File: src/rtl/sram_stage_sequencer_pkg.sv
// Shared types for the decompressor stage sequencer.
// Holds the sequencer state set, the stage codes reported on active_stage,
// the SRAM bus widths, and helpers that map states to stages.
package sram_stage_sequencer_pkg;

    localparam int unsigned ADDR_W = 18;
    localparam int unsigned DATA_W = 16;

    typedef enum logic [2:0] {
        S_SEQ_IDLE,
        S_SEQ_UART,
        S_SEQ_GAP,
        S_SEQ_M2,
        S_SEQ_M1,
        S_SEQ_DONE,
        S_SEQ_ERROR
    } seq_state_type;

    typedef enum logic [1:0] {
        STAGE_NONE = 2'd0,
        STAGE_UART = 2'd1,
        STAGE_M2   = 2'd2,
        STAGE_M1   = 2'd3
    } stage_type;

    // Stage that owns the SRAM port while the sequencer sits in state s.
    function automatic stage_type stage_of(input seq_state_type s);
        case (s)
            S_SEQ_UART: return STAGE_UART;
            S_SEQ_M2:   return STAGE_M2;
            S_SEQ_M1:   return STAGE_M1;
            default:    return STAGE_NONE;
        endcase
    endfunction

    // State entered once the handoff gap that follows stage st has elapsed.
    function automatic seq_state_type stage_after(input stage_type st);
        case (st)
            STAGE_UART: return S_SEQ_M2;
            STAGE_M2:   return S_SEQ_M1;
            default:    return S_SEQ_DONE;
        endcase
    endfunction

endpackage

File: src/rtl/sram_stage_sequencer_if.sv
// Stage requester / SRAM bus bundle for the stage sequencer.
// Carries each requester's address, write data, write enable and done pulse,
// the per-stage enables, and the single muxed SRAM port.
//   master : sequencer side (drives enables and the SRAM port)
//   slave  : requester / board side (drives requests and done pulses)
interface sram_stage_sequencer_if;
    import sram_stage_sequencer_pkg::*;

    logic [ADDR_W-1:0] uart_addr, m2_addr, m1_addr;
    logic [DATA_W-1:0] uart_wdata, m2_wdata, m1_wdata;
    logic              uart_we_n, m2_we_n, m1_we_n;
    logic              uart_done, m2_done, m1_done;
    logic              uart_enable, m2_enable, m1_enable;
    logic [ADDR_W-1:0] SRAM_address;
    logic [DATA_W-1:0] SRAM_write_data;
    logic              SRAM_we_n;

    modport master (
        input  uart_addr, m2_addr, m1_addr,
        input  uart_wdata, m2_wdata, m1_wdata,
        input  uart_we_n, m2_we_n, m1_we_n,
        input  uart_done, m2_done, m1_done,
        output uart_enable, m2_enable, m1_enable,
        output SRAM_address, SRAM_write_data, SRAM_we_n
    );

    modport slave (
        output uart_addr, m2_addr, m1_addr,
        output uart_wdata, m2_wdata, m1_wdata,
        output uart_we_n, m2_we_n, m1_we_n,
        output uart_done, m2_done, m1_done,
        input  uart_enable, m2_enable, m1_enable,
        input  SRAM_address, SRAM_write_data, SRAM_we_n
    );

endinterface

File: src/rtl/sram_stage_sequencer_sram_port_mux.sv
// Combinational 3:1 SRAM port mux.
// Ports: sel (owning stage), per-requester addr/wdata/we_n in,
//        SRAM_address / SRAM_write_data / SRAM_we_n out.
// With no owner the port is parked: address 0, data 0, write disabled.
module sram_port_mux
    import sram_stage_sequencer_pkg::*;
(
    input  stage_type         sel,
    input  logic [ADDR_W-1:0] uart_addr,
    input  logic [DATA_W-1:0] uart_wdata,
    input  logic              uart_we_n,
    input  logic [ADDR_W-1:0] m2_addr,
    input  logic [DATA_W-1:0] m2_wdata,
    input  logic              m2_we_n,
    input  logic [ADDR_W-1:0] m1_addr,
    input  logic [DATA_W-1:0] m1_wdata,
    input  logic              m1_we_n,
    output logic [ADDR_W-1:0] SRAM_address,
    output logic [DATA_W-1:0] SRAM_write_data,
    output logic              SRAM_we_n
);

    always_comb begin
        SRAM_address    = '0;
        SRAM_write_data = '0;
        SRAM_we_n       = 1'b1;
        case (sel)
            STAGE_UART: begin
                SRAM_address    = uart_addr;
                SRAM_write_data = uart_wdata;
                SRAM_we_n       = uart_we_n;
            end
            STAGE_M2: begin
                SRAM_address    = m2_addr;
                SRAM_write_data = m2_wdata;
                SRAM_we_n       = m2_we_n;
            end
            STAGE_M1: begin
                SRAM_address    = m1_addr;
                SRAM_write_data = m1_wdata;
                SRAM_we_n       = m1_we_n;
            end
            default: ;
        endcase
    end

endmodule

File: src/rtl/sram_stage_sequencer.sv
// Top-level stage scheduler for the image decompressor.
// Runs UART load -> M2 -> M1, hands the single SRAM port to one stage at a
// time with an idle gap between owners, and guards each stage with a watchdog.
// Ports:
//   Clock, Resetn           clock, synchronous active-low reset
//   start, skip_load        run request pulse; skip_load picks M2 as first stage
//   soft_abort              abandon the run and return to idle
//   bus (master)            requester inputs, stage enables, muxed SRAM port
//   active_stage            0 none, 1 UART, 2 M2, 3 M1
//   busy, done, error       run in progress, completion pulse, sticky watchdog flag
module sram_stage_sequencer
    import sram_stage_sequencer_pkg::*;
#(
    parameter int unsigned GAP_CYCLES = 2,
    parameter int unsigned TIMEOUT_W  = 24
) (
    input  logic                          Clock,
    input  logic                          Resetn,
    input  logic                          start,
    input  logic                          skip_load,
    input  logic                          soft_abort,
    sram_stage_sequencer_if.master        bus,
    output logic [1:0]                    active_stage,
    output logic                          busy,
    output logic                          done,
    output logic                          error
);

    localparam int unsigned GAP_W = $clog2(GAP_CYCLES + 1);
    localparam logic [GAP_W-1:0] GAP_HANDOFF = GAP_W'(GAP_CYCLES);
    localparam logic [GAP_W-1:0] GAP_FINAL   = GAP_W'(GAP_CYCLES - 1);
    // Timeout fires in the cycle the counter would step onto all-ones.
    localparam logic [TIMEOUT_W-1:0] WD_LAST = {{(TIMEOUT_W-1){1'b1}}, 1'b0};

    seq_state_type          state, next_state;
    stage_type              active_stage_q, last_stage_q;
    logic [TIMEOUT_W-1:0]   wd_q;
    logic [GAP_W-1:0]       gap_cnt_q;
    logic [GAP_W-1:0]       gap_limit;
    logic                   wd_expired;
    logic                   run_start;
    logic                   done_q;
    logic                   error_q;

    assign wd_expired = (wd_q == WD_LAST);

    // Handing the port to another stage keeps one extra release cycle after
    // the outgoing enable drops; the last stage goes straight to DONE.
    assign gap_limit = (stage_after(last_stage_q) == S_SEQ_DONE) ? GAP_FINAL : GAP_HANDOFF;

    // State register and counters
    always_ff @(posedge Clock) begin
        if (!Resetn) begin
            state          <= S_SEQ_IDLE;
            active_stage_q <= STAGE_NONE;
            last_stage_q   <= STAGE_NONE;
            wd_q           <= '0;
            gap_cnt_q      <= '0;
            done_q         <= 1'b0;
            error_q        <= 1'b0;
        end else begin
            state          <= next_state;
            active_stage_q <= stage_of(next_state);
            done_q         <= (next_state == S_SEQ_DONE) && (state != S_SEQ_DONE);

            if (stage_of(next_state) != STAGE_NONE && next_state != state)
                wd_q <= '0;
            else if (stage_of(state) != STAGE_NONE)
                wd_q <= wd_q + 1'b1;

            if (next_state == S_SEQ_GAP && state != S_SEQ_GAP) begin
                gap_cnt_q    <= '0;
                last_stage_q <= stage_of(state);
            end else if (state == S_SEQ_GAP && next_state == S_SEQ_GAP) begin
                gap_cnt_q <= gap_cnt_q + 1'b1;
            end

            if (run_start)
                error_q <= 1'b0;
            else if (next_state == S_SEQ_ERROR && state != S_SEQ_ERROR)
                error_q <= 1'b1;
        end
    end

    // Next-state logic; a stage's own done beats its watchdog expiry
    always_comb begin
        next_state = state;
        run_start  = 1'b0;
        if (soft_abort) begin
            if (state != S_SEQ_IDLE)
                next_state = S_SEQ_IDLE;
        end else begin
            case (state)
                S_SEQ_IDLE, S_SEQ_DONE, S_SEQ_ERROR: begin
                    if (start) begin
                        run_start  = 1'b1;
                        next_state = skip_load ? S_SEQ_M2 : S_SEQ_UART;
                    end
                end
                S_SEQ_UART: begin
                    if (bus.uart_done)    next_state = S_SEQ_GAP;
                    else if (wd_expired)  next_state = S_SEQ_ERROR;
                end
                S_SEQ_M2: begin
                    if (bus.m2_done)      next_state = S_SEQ_GAP;
                    else if (wd_expired)  next_state = S_SEQ_ERROR;
                end
                S_SEQ_M1: begin
                    if (bus.m1_done)      next_state = S_SEQ_GAP;
                    else if (wd_expired)  next_state = S_SEQ_ERROR;
                end
                S_SEQ_GAP: begin
                    if (gap_cnt_q == gap_limit)
                        next_state = stage_after(last_stage_q);
                end
                default: next_state = S_SEQ_IDLE;
            endcase
        end
    end

    // Outputs decoded from registered state
    always_comb begin
        bus.uart_enable = (active_stage_q == STAGE_UART);
        bus.m2_enable   = (active_stage_q == STAGE_M2);
        bus.m1_enable   = (active_stage_q == STAGE_M1);
        active_stage    = active_stage_q;
        busy            = (state == S_SEQ_UART) || (state == S_SEQ_GAP) ||
                          (state == S_SEQ_M2)   || (state == S_SEQ_M1);
        done            = done_q;
        error           = error_q;
    end

    sram_port_mux u_mux (
        .sel             (active_stage_q),
        .uart_addr       (bus.uart_addr),
        .uart_wdata      (bus.uart_wdata),
        .uart_we_n       (bus.uart_we_n),
        .m2_addr         (bus.m2_addr),
        .m2_wdata        (bus.m2_wdata),
        .m2_we_n         (bus.m2_we_n),
        .m1_addr         (bus.m1_addr),
        .m1_wdata        (bus.m1_wdata),
        .m1_we_n         (bus.m1_we_n),
        .SRAM_address    (bus.SRAM_address),
        .SRAM_write_data (bus.SRAM_write_data),
        .SRAM_we_n       (bus.SRAM_we_n)
    );

endmodule

File: src/flat_wrapper.sv
// flat-port wrapper written by rule: the top's interface ports become plain ports
module sram_stage_sequencer_flat import sram_stage_sequencer_pkg::*;
#(
    parameter int unsigned GAP_CYCLES = 2,
    parameter int unsigned TIMEOUT_W  = 24
)
  (Clock, Resetn, start, skip_load, soft_abort, active_stage, busy, done, error, bus_uart_addr, bus_m2_addr, bus_m1_addr, bus_uart_wdata, bus_m2_wdata, bus_m1_wdata, bus_uart_we_n, bus_m2_we_n, bus_m1_we_n, bus_uart_done, bus_m2_done, bus_m1_done, bus_uart_enable, bus_m2_enable, bus_m1_enable, bus_SRAM_address, bus_SRAM_write_data, bus_SRAM_we_n);
  sram_stage_sequencer_if bus_i ();
  input  logic Clock;
  input  logic Resetn;
  input  logic start;
  input  logic skip_load;
  input  logic soft_abort;
  output logic [1:0] active_stage;
  output logic busy;
  output logic done;
  output logic error;
  input wire logic [$bits(bus_i.uart_addr)-1:0] bus_uart_addr;
  input wire logic [$bits(bus_i.m2_addr)-1:0] bus_m2_addr;
  input wire logic [$bits(bus_i.m1_addr)-1:0] bus_m1_addr;
  input wire logic [$bits(bus_i.uart_wdata)-1:0] bus_uart_wdata;
  input wire logic [$bits(bus_i.m2_wdata)-1:0] bus_m2_wdata;
  input wire logic [$bits(bus_i.m1_wdata)-1:0] bus_m1_wdata;
  input wire logic [$bits(bus_i.uart_we_n)-1:0] bus_uart_we_n;
  input wire logic [$bits(bus_i.m2_we_n)-1:0] bus_m2_we_n;
  input wire logic [$bits(bus_i.m1_we_n)-1:0] bus_m1_we_n;
  input wire logic [$bits(bus_i.uart_done)-1:0] bus_uart_done;
  input wire logic [$bits(bus_i.m2_done)-1:0] bus_m2_done;
  input wire logic [$bits(bus_i.m1_done)-1:0] bus_m1_done;
  output wire logic [$bits(bus_i.uart_enable)-1:0] bus_uart_enable;
  output wire logic [$bits(bus_i.m2_enable)-1:0] bus_m2_enable;
  output wire logic [$bits(bus_i.m1_enable)-1:0] bus_m1_enable;
  output wire logic [$bits(bus_i.SRAM_address)-1:0] bus_SRAM_address;
  output wire logic [$bits(bus_i.SRAM_write_data)-1:0] bus_SRAM_write_data;
  output wire logic [$bits(bus_i.SRAM_we_n)-1:0] bus_SRAM_we_n;
  assign bus_i.uart_addr = bus_uart_addr;
  assign bus_i.m2_addr = bus_m2_addr;
  assign bus_i.m1_addr = bus_m1_addr;
  assign bus_i.uart_wdata = bus_uart_wdata;
  assign bus_i.m2_wdata = bus_m2_wdata;
  assign bus_i.m1_wdata = bus_m1_wdata;
  assign bus_i.uart_we_n = bus_uart_we_n;
  assign bus_i.m2_we_n = bus_m2_we_n;
  assign bus_i.m1_we_n = bus_m1_we_n;
  assign bus_i.uart_done = bus_uart_done;
  assign bus_i.m2_done = bus_m2_done;
  assign bus_i.m1_done = bus_m1_done;
  assign bus_uart_enable = bus_i.uart_enable;
  assign bus_m2_enable = bus_i.m2_enable;
  assign bus_m1_enable = bus_i.m1_enable;
  assign bus_SRAM_address = bus_i.SRAM_address;
  assign bus_SRAM_write_data = bus_i.SRAM_write_data;
  assign bus_SRAM_we_n = bus_i.SRAM_we_n;
  sram_stage_sequencer #(.GAP_CYCLES(GAP_CYCLES), .TIMEOUT_W(TIMEOUT_W)) u_core (.Clock(Clock), .Resetn(Resetn), .start(start), .skip_load(skip_load), .soft_abort(soft_abort), .bus(bus_i), .active_stage(active_stage), .busy(busy), .done(done), .error(error));
endmodule
File: config.mk
export PLATFORM = asap7
export DESIGN_NAME = sram_stage_sequencer_flat
export DESIGN_NICKNAME = d
export VERILOG_FILES = /design/src/rtl/sram_stage_sequencer_pkg.sv /design/src/rtl/sram_stage_sequencer_if.sv /design/src/rtl/sram_stage_sequencer_sram_port_mux.sv /design/src/rtl/sram_stage_sequencer.sv /design/src/flat_wrapper.sv
export SDC_FILE = /design/constraint.sdc
export NUM_CORES = 1
export LEC_CHECK = 0
export BUFFER_PORTS_ARGS = -buffer_cell BUFx3_ASAP7_75t_R
export CORE_UTILIZATION = 40
export CORNER = TC
export CTS_CLUSTER_SIZE = 40
export DETAILED_ROUTE_END_ITERATION = 16
export GPL_TIMING_DRIVEN = 1
export PLACE_DENSITY_LB_ADDON = 0.15
export SYNTH_ARGS = -nofsm -noshare
export SYNTH_HDL_FRONTEND = slang
export SYNTH_SLANG_ARGS = --single-unit
File: constraint.sdc
# times in ps, capacitances in fF
create_clock -name Clock -period 768 [get_ports Clock]
set_input_delay 76.8 -clock Clock [delete_from_list [all_inputs] [get_ports Clock]]
set_output_delay 76.8 -clock Clock [all_outputs]
set_load 0.5 [all_outputs]
==> metrics.csv, run 1 <==
metric,value,unit
max_freq,2110,MHz
grt_overflow,0,
synth_top_area_frac,0.237,
p_seq_frac,0.434,
fin_ws,294,ps
ctsResizeCount,0,
maxSlewViolCount,0,
cts_tree,built,
synth_seq_cells,35,
cpLargestDelayFamily,compound AO/OA/AOI/OAI gates,
cap_viol_max_count,0,
route.detailed.drc,0,
syn_avg_cell_area,0.119,um^2
required,811,ps
core_area,106,um^2
grt_max_degree,40,
ant_nets,0,
use_m4,0.0376,
finalCritPeriodShare,0.617,
cp-startpoint,u_core.state[1]$_SDFF_PN0_,
wl,1150,um
critPathLaunchType,flip-flop,
h-tree-depth,2,
grt_pass1_vias,3583,
cts_buffers,5,
switching_share,0.270,
cp_max_fo,24,
power,0.128,mW
crit_path_end,u_core.wd_q[8]$_SDFFE_PP0P_,
place_congestion,0.506,
clkSinkCount,35,
rows,38,
synth_area_leaders,"DFFHQNx1 (24%), AND2x2 (12%), AO22x1 (11%)",
start_util,0.408,
rsz0062_at_grt,false,
p_leak,58.0,nW
use_m2,0.224,
hpwl,910,um
nNetsFinal,613,
final-hold-violation-count,0,
hold_class,primary input to flip-flop,
synth_ff_type,DFFHQNx1,
synthCells,361,
ir_worst_vdd,0.763,mV
vias,3933,
die_w,12.4,um
path_cells,"INVx1, AO21x1, NOR2x1, AO221x1, AND3x1, OA211x2, OA21x2, AND3x2",
clk_latency,55,ps
setup_viol,0,
die_h,12.4,um
path_class,flip-flop to flip-flop,
tightest_slew,244,ps
yosysSeqAreaShare,0.237,
cts.path.max_buffers,2,
timing.rr.end,u_core.wd_q[8]$_SDFFE_PP0P_,
pin_count,156,
fin_cells,577,
yosys-top-cells-count,"AND2x2 (57), AO21x1 (44), AO22x1 (35), DFFHQNx1 (35), BUFx2 (21)",
power.internal,0.0934,mW
syn2layout_area_growth,34.1,%
die_area,153,um^2
crit_path_end_kind,flip-flop,
track_usage,0.0882,
status,"complete, no violations",
wire_per_inst,1.99,um
port_buffers,155,
dp_slack,304,ps
ff2ff_setup_slack,294,ps
layout-drive-gt1-share,0.551,
mappedNetlistArea,43.1,um^2
crit_arrival,516,ps
root_buffer,BUFx2,
switching_power,0.0346,mW
power.density,2220,mW/mm^2
ys_types,32,
yosys_warnings,1,
vias_per_cell,6.82,
worst-path-stages,8,
synth_nets,474,
cts_setup_buffers,0,
pwr-share-clk,0.262,
regToRegStartpoint,u_core.state[1]$_SDFF_PN0_,
dp_cells,569,
yosysMostFrequentCell,AND2x2,
drt_first_pass_iters,2,
p_comb_frac,0.304,
netlist.top_cell.by_area,DFFHQNx1,
reg2reg_depth,8,
clk_pin_slew,38,ps
cp_slowest_cell,DFFHQNx1,
async_flop_share,0,
setup_tns,0,ps
grt_pass1_wl,1770,um
finClkSkew,6.63,ps
drtIter0Drc,59,
cpPeakStageDelay,114,ps
slew_headroom,0.239,
grt_util_m3,0.152,
fin_crit,474,ps
cp_num_buf_inv,1,
busiest_layer,M2,
antenna_cells,0,
hold_buffers,0,
routing by layer:
metal	wire length, um	share of wire
M6	0	0
M5	37	0.032
M2	440	0.38
M7	0	0
M3	458	0.40
M4	215	0.19
logic make-up (layout without fill, tap and decap cells):
logic type / count (synthesis) / count (layout) / synth area share
AND/OR/NAND/NOR: 151 / 151 / 0.326
AO/OA/AOI/OAI: 116 / 116 / 0.309
buffers and inverters: 41 / 181 / 0.0615
flip-flops: 35 / 35 / 0.237
XOR/XNOR: 18 / 18 / 0.0669
power by group through the flow:
stage | Combinational (mW) | Sequential [mW] | Clock, mW
5_1_grt | 0.0407 | 0.0557 | 0.0359
2_1_floorplan | 0.0224 | 0.0571 | 0
3_3_place_gp | 0.0387 | 0.0581 | 0
6_report | 0.0389 | 0.0556 | 0.0335
3_5_place_dp | 0.0389 | 0.0581 | 0
4_1_cts | 0.0390 | 0.0556 | 0.0343
cell type report:
class,instances,area (um^2)
multi-input combinational,285,30.3
clock buffer,6,0.569
fill,571,48.0
timing repair buffer,156,13.6
tap,76,2.22
sequential,35,10.2
clock inverter,2,0.175
inverter,17,0.744
worst min-delay path by stage:
| stage | startpoint | endpoint | slack, ps | cells after the start |
|---|---|---|---|---|
| floorplan | u_core.error$_SDFFE_PP0P_ | u_core.error$_SDFFE_PP0P_ | 56 | 1 |
| global placement | u_core.error$_SDFFE_PP0P_ | u_core.error$_SDFFE_PP0P_ | 59 | 1 |
| detailed placement | u_core.error$_SDFFE_PP0P_ | u_core.error$_SDFFE_PP0P_ | 60 | 1 |
| CTS | Resetn | u_core.state[2]$_SDFF_PN0_ | 41 | 2 |
| global route | Resetn | u_core.state[2]$_SDFF_PN0_ | 41 | 2 |
| finish | Resetn | u_core.state[2]$_SDFF_PN0_ | 43 | 2 |
sequential cells by signal, indices dropped and copies added, names as in the netlist:
signal               count
u_core.gap_cnt_q         2
u_core.done              1
u_core.wd_q             24
u_core.error             1
u_core.state             3
u_core.last_stage_q      2
u_core.active_stage      2
cell usage in the layout (no fill, tap or decap):
| cell | instances |
|---|---|
| BUFx3 | 156 |
| AND2x2 | 57 |
| AO21x1 | 44 |
| AO22x1 | 35 |
| DFFHQNx1 | 35 |
| OR3x1 | 19 |
| INVx1 | 17 |
| AND3x1 | 16 |
| NAND2x1 | 14 |
| XOR2x2 | 14 |
| OR4x1 | 11 |
| OA21x2 | 9 |
| OR2x2 | 9 |
| OAI21x1 | 9 |
| NOR2x1 | 6 |
| AND2x4 | 6 |
| AND4x1 | 5 |
| OA211x2 | 5 |
| AND3x2 | 5 |
| BUFx2 | 5 |
| XNOR2x2 | 4 |
| AOI211x1 | 4 |
| AO211x2 | 2 |
| AOI21x1 | 2 |
| AO32x1 | 2 |
| NOR3x1 | 2 |
| OR5x1 | 1 |
| AO221x1 | 1 |
| AOI221x1 | 1 |
| AOI22x1 | 1 |
| OA31x2 | 1 |
| INVx5 | 1 |
| INVx3 | 1 |
| BUFx10 | 1 |
through the flow:
stage          utilization  hold WS [ps]  area, um^2
3_3_place_gp         0.539          58.8        57.1
6_report             0.546          42.8        57.8
5_1_grt              0.546          40.7        57.8
2_1_floorplan            -          56.3        43.1
3_5_place_dp         0.539          59.7        57.1
4_1_cts              0.546          41.2        57.8
No activity file was read; power rests on OpenSTA's default activity.
==> inputs of run 2 (changes only) <==
Clock period 768 ps to 430 ps, I/O delays scaled along.
==> run 2 against run 1 <==
Net effect:
- clock power grew to 2.9 times the previous value
- clock-buffer cell count grew 1
- sequential share of layout area shrank 0.45 points
- utilization grew 1.4 points
- via count grew 0.92%
- largest cell class unchanged
- clock skew shrank 1.5 ps
==> metrics.csv, run 2 (synthesis results as in run 1) <==
metric,value,unit,change
critPathLaunchType,flip-flop,,unchanged
track_usage,0.0890,,was 0.0882
max_flop_register,u_core.wd_q,,unchanged
rsz0062_at_grt,false,,unchanged
regToRegStartpoint,u_core.wd_q[13]$_SDFFE_PP0P_,,was u_core.state[1]$_SDFF_PN0_
finalCritPeriodShare,0.967,,was 0.617
register_area,10.2,um^2,unchanged
setup_viol,0,,unchanged
max_freq,2400,MHz,was 2110 MHz
multiInputGateArea,30.4,um^2,was 30.3 um^2
route.detailed.drc,0,,unchanged
switching_power,0.0649,mW,was 0.0346 mW
maxSlewViolCount,0,,unchanged
clk_latency,55,ps,about the same
clkSinkCount,35,,unchanged
place_congestion,0.518,,was 0.506
p_comb_frac,0.270,,was 0.304
wl,1160,um,was 1150 um
crit_arrival,470,ps,was 516 ps
final_util,0.561,,was 0.546
port_buffers,155,,unchanged
nNetsFinal,623,,was 613
holdPathStages,2,,unchanged
drt_first_pass_iters,3,,was 2
antenna_cells,0,,unchanged
clk_pin_slew,38,ps,about the same
layout-drive-gt1-share,0.562,,was 0.551
power.internal,0.203,mW,was 0.0934 mW
fin_hold_ws,9.22,ps,was 42.8 ps
power,0.268,mW,was 0.128 mW
crit_path_end_kind,flip-flop,,unchanged
cts_buffers,5,,unchanged
fin_crit,416,ps,was 474 ps
ant_nets,0,,unchanged
top_regs,"u_core.wd_q: 24 flops, u_core.state: 3 flops",,unchanged
final_common_cell,BUFx3,,unchanged
hold_buffers,0,,unchanged
min_to,u_core.gap_cnt_q[1]$_SDFFE_PP0P_,,was u_core.state[2]$_SDFF_PN0_
h-tree-depth,2,,unchanged
die_area,153,um^2,unchanged
p_seq_frac,0.365,,was 0.434
cap_viol_max_count,0,,unchanged
syn2layout_area_growth,37.6,%,was 34.1%
hold_class,primary input to flip-flop,,unchanged
drtIter0Drc,51,,was 59
largest_reg_flops,24,,unchanged
grt_pass1_wl,1790,um,was 1770 um
slew_headroom,0.351,,was 0.239
grt_pass1_vias,3569,,was 3583
cp_max_fo,12,,was 24
grt_overflow,0,,unchanged
rows,38,,unchanged
hpwl,912,um,was 910 um
cts_tree,built,,unchanged
pin_count,156,,unchanged
status,"complete, no violations",,unchanged
die_w,12.4,um,unchanged
required,484,ps,was 811 ps
wire_per_inst,1.97,um,was 1.99 um
vias,3969,,was 3933
root_buffer,BUFx2,,unchanged
reg2reg_depth,8,,unchanged
core_area,106,um^2,unchanged
finClkSkew,5.16,ps,was 6.63 ps
fill_cells,562,,was 571
path_class,flip-flop to flip-flop,,unchanged
hp-start,Resetn,,unchanged
most-common-layout-cells,"BUFx3 (165), AND2x2 (57), AO21x1 (44)",,"was BUFx3 (156), AND2x2 (57), AO21x1 (44)"
pwr-share-clk,0.365,,was 0.262
tightest_slew,208,ps,was 244 ps
vias_per_cell,6.76,,was 6.82
p_leak,60.8,nW,was 58.0 nW
switching_share,0.242,,was 0.270
grt_max_degree,39,,was 40
ir_worst_vdd,1.62,mV,was 0.763 mV
start_util,0.408,,unchanged
die_h,12.4,um,unchanged
power.density,4520,mW/mm^2,was 2220 mW/mm^2
final-hold-violation-count,0,,unchanged
ff2ff_setup_slack,14,ps,was 294 ps
timing.rr.end,u_core.wd_q[20]$_SDFFE_PP0P_,,was u_core.wd_q[8]$_SDFFE_PP0P_
cts.path.max_buffers,2,,unchanged
-- run 2: cell count changes in the layout (fill, tap and decap cells not counted), sizes merged --
cell  change
BUF      +10
OA21      +1
INV       -1
-- run 2: cell type report --
class	count	area share
inverter	17	0.0125
multi-input combinational	286	0.512
sequential	35	0.172
clock inverter	1	0.00197
clock buffer	7	0.0209
timing repair buffer	165	0.243
tap	76	0.0373
-- run 2: through the flow --
stage	TNS (ps)	setup WS, ps	std cells	cell area, um^2
after global placement	0	4.80	578	57.9
after CTS	0	7.35	587	59.3
after global routing	0	7.49	587	59.3
after detailed placement	-12.7	-1.74	578	57.9
after floorplan	0	36.8	361	43.1
final	0	14.1	587	59.3
-- run 2: power by group through the flow --
stage | Clock (mW) | Combinational [mW] | Sequential (mW)
4_1_cts | 0.0985 | 0.0726 | 0.0979
2_1_floorplan | 0 | 0.0399 | 0.102
6_report | 0.0979 | 0.0725 | 0.0978
3_3_place_gp | 0 | 0.0715 | 0.102
3_5_place_dp | 0 | 0.0717 | 0.102
5_1_grt | 0.101 | 0.0758 | 0.0979
-- run 2: layer usage --
metal	wire, um	up-vias	track usage
M7	0	-	0
M6	0	0	0
M5	39	0	0.0212
M4	185	46	0.0353
M3	471	274	0.155
M2	460	2059	0.226
M1	-	1590	-
-- run 2: worst max-delay path, stage by stage, from the launching register on --
cell	delay, ps
DFFHQNx1	69
OR4x1	50
OR5x1	61
OR2x2	28
AO221x2	48
OR4x1	49
AO21x1	31
OA21x2	44
AND2x2	32
-- run 2: worst max-delay path by stage --
| stage | start | to | slack (ps) | depth (start not counted) |
|---|---|---|---|---|
| after CTS | u_core.wd_q[13]$_SDFFE_PP0P_ | u_core.wd_q[20]$_SDFFE_PP0P_ | 7 | 8 |
| after floorplan | u_core.wd_q[14]$_SDFFE_PP0P_ | u_core.wd_q[15]$_SDFFE_PP0P_ | 37 | 10 |
| final | u_core.wd_q[13]$_SDFFE_PP0P_ | u_core.wd_q[20]$_SDFFE_PP0P_ | 14 | 8 |
| after global routing | u_core.wd_q[13]$_SDFFE_PP0P_ | u_core.wd_q[20]$_SDFFE_PP0P_ | 7 | 8 |
| after detailed placement | u_core.wd_q[13]$_SDFFE_PP0P_ | u_core.wd_q[7]$_SDFFE_PP0P_ | -2 | 8 |
| after global placement | u_core.wd_q[13]$_SDFFE_PP0P_ | u_core.wd_q[11]$_SDFFE_PP0P_ | 5 | 8 |
-- run 2: repair_timing --
action,4_1_cts,5_1_grt
cloned,1,0
setup endpoints to repair,19,2
gates resized for setup,0,1
setup buffers,0,0
==> inputs of run 3 (changes only) <==
Settings changed: PLACE_DENSITY set to 0.73, PLACE_DENSITY_LB_ADDON 0.15 to not set.
==> run 3 against run 2 <==
Net effect:
- clock skew up 0.65 ps
- sequential share of layout area up 0.081 points
- register-to-register slack better by 9 ps
- power down 14%
- hold slack better by 1.3 ps
- worst setup slack better by 9.0 ps
- final area down 0.47%
- flip-flop and latch count unchanged
- via count up 0.30%
- clock power down 39%
- non-clock buffer count up 4
- combinational power up 1%
- highest routed layer unchanged
==> metrics.csv, run 3 (synthesis results as in run 1) <==
metric,value,unit,change
grt_max_degree,39,,unchanged
busiest_layer,M2,,unchanged
switching_share,0.271,,was 0.242
ff2ff_setup_slack,23,ps,was 14 ps
switching_power,0.0626,mW,was 0.0649 mW
final-hold-violation-count,0,,unchanged
dp_cells,582,,was 578
finalCritPeriodShare,0.946,,was 0.967
drtIter0Drc,28,,was 51
grt_pass1_wl,1810,um,was 1790 um
tightest_slew,203,ps,was 208 ps
crit_path_end_kind,flip-flop,,unchanged
reg2reg_depth,9,,was 8
cp-startpoint,u_core.wd_q[12]$_SDFFE_PP0P_,,was u_core.wd_q[13]$_SDFFE_PP0P_
route.detailed.drc,0,,unchanged
finClkSkew,5.80,ps,was 5.16 ps
grt_util_m3,0.167,,was 0.155
required,472,ps,was 484 ps
h-tree-depth,2,,unchanged
max_freq,2460,MHz,was 2400 MHz
final_common_cell,BUFx3,,unchanged
worst-path-stages,9,,was 8
ant_nets,0,,unchanged
p_seq_frac,0.424,,was 0.365
core_area,106,um^2,unchanged
grt_pass1_vias,3714,,was 3569
fin_cells,591,,was 587
cts_setup_buffers,0,,unchanged
cp_max_fo,7,,was 12
slew_headroom,0.366,,was 0.351
cts.path.max_buffers,2,,unchanged
place_congestion,0.502,,was 0.518
setup_viol,0,,unchanged
wire_per_inst,2.02,um,was 1.97 um
fill_cells,589,,was 562
clk_latency,55,ps,about the same
hpwl,955,um,was 912 um
antenna_cells,0,,unchanged
max_flop_register,u_core.wd_q,,unchanged
timing.rr.end,u_core.last_stage_q[0]$_SDFFE_PN0P_,,was u_core.wd_q[20]$_SDFFE_PP0P_
vias_per_cell,6.74,,was 6.76
track_usage,0.0901,,was 0.0890
cp_num_buf_inv,2,,was 0
crit_arrival,449,ps,was 470 ps
cpLargestDelayFamily,simple AND/OR/NAND/NOR gates,,unchanged
maxSlewViolCount,0,,unchanged
power.internal,0.168,mW,was 0.203 mW
cts_tree,built,,unchanged
ctsResizeCount,0,,unchanged
largest_reg_flops,24,,unchanged
regToRegStartpoint,u_core.wd_q[12]$_SDFFE_PP0P_,,was u_core.wd_q[13]$_SDFFE_PP0P_
pin_count,156,,unchanged
critPathLaunchType,flip-flop,,unchanged
ir_worst_vdd,1.62,mV,about the same
top_regs,"u_core.wd_q: 24 flops, u_core.state: 3 flops",,unchanged
crit_path_end,u_core.last_stage_q[0]$_SDFFE_PN0P_,,was u_core.wd_q[20]$_SDFFE_PP0P_
fin_crit,407,ps,was 416 ps
drt_first_pass_iters,4,,was 3
die_h,12.4,um,unchanged
clk_pin_slew,38,ps,about the same
setup_tns,0,ps,unchanged
hold_buffers,0,,unchanged
path_cells,"OR4x1, OR5x1, OR2x2, AO221x1, BUFx3, OR4x1, BUFx3, OAI21x1, OA31x2",,"was OR4x1, OR5x1, OR2x2, AO221x2, OR4x1, AO21x1, OA21x2, AND2x2"
root_buffer,BUFx2,,unchanged
wl,1200,um,was 1160 um
start_util,0.408,,unchanged
die_w,12.4,um,unchanged
rows,38,,unchanged
clkSinkCount,35,,unchanged
port_buffers,155,,unchanged
syn2layout_area_growth,36.9,%,was 37.6%
path_class,flip-flop to flip-flop,,unchanged
die_area,153,um^2,unchanged
use_m4,0.0358,,was 0.0353
most-common-layout-cells,"BUFx3 (169), AND2x2 (57), AO21x1 (44)",,"was BUFx3 (165), AND2x2 (57), AO21x1 (44)"
pwr-share-clk,0.259,,was 0.365
rsz0062_at_grt,false,,unchanged
nNetsFinal,627,,was 623
grt_overflow,0,,unchanged
use_m2,0.215,,was 0.226
layout-drive-gt1-share,0.563,,was 0.562
fin_hold_ws,10.5,ps,was 9.22 ps
cts_buffers,5,,unchanged
p_leak,60.4,nW,was 60.8 nW
cap_viol_max_count,0,,unchanged
hold_class,primary input to flip-flop,,unchanged
p_comb_frac,0.317,,was 0.270
status,"complete, no violations",,unchanged
power.density,3910,mW/mm^2,was 4520 mW/mm^2
cpPeakStageDelay,69,ps,about the same
cp_slowest_cell,DFFHQNx1,,unchanged
vias,3981,,was 3969
holdPathStages,2,,unchanged
[run 3: how the worst min path moves through the flow]
| stage | start | endpoint | slack (ps) |
|---|---|---|---|
| 2_1_floorplan | u_core.error$_SDFFE_PP0P_ | u_core.error$_SDFFE_PP0P_ | 56 |
| 3_3_place_gp | u_core.error$_SDFFE_PP0P_ | u_core.error$_SDFFE_PP0P_ | 58 |
| 3_5_place_dp | u_core.error$_SDFFE_PP0P_ | u_core.error$_SDFFE_PP0P_ | 59 |
| 4_1_cts | Resetn | u_core.gap_cnt_q[1]$_SDFFE_PP0P_ | 8 |
| 5_1_grt | Resetn | u_core.gap_cnt_q[1]$_SDFFE_PP0P_ | 8 |
| 6_report | Resetn | u_core.gap_cnt_q[1]$_SDFFE_PP0P_ | 11 |
[run 3: area by class of cell]
cell class	count	area [um^2]	share of cell area
timing repair buffer	169	14.8	0.250
clock buffer	6	0.569	0.00963
tap	76	2.22	0.0375
multi-input combinational	286	30.4	0.514
inverter	17	0.744	0.0126
sequential	35	10.2	0.173
clock inverter	2	0.175	0.00296
[run 3: power groups by stage]
stage	registers [mW]	logic (mW)	clock network, mW
after global routing	0.0979	0.0764	0.0638
after CTS	0.0978	0.0728	0.0607
after detailed placement	0.102	0.0727	0
final	0.0978	0.0733	0.0599
after floorplan	0.102	0.0399	0
after global placement	0.102	0.0720	0
[run 3: layer usage]
metal	share of wire	wire length, um
M5	0.033	39
M6	0	0
M3	0.43	511
M2	0.39	461
M7	0	0
M4	0.15	183
[run 3: stage by stage]
step / setup slack [ps] / utilization / power [mW] / area, um^2
after global placement: 24.3 / 0.550 / 0.174 / 58.2
after floorplan: 36.8 / - / 0.142 / 43.1
after global routing: 13.7 / 0.558 / 0.238 / 59.1
after detailed placement: 18.3 / 0.550 / 0.175 / 58.2
after CTS: 9.37 / 0.557 / 0.231 / 59.0
final: 23.1 / 0.558 / 0.231 / 59.1
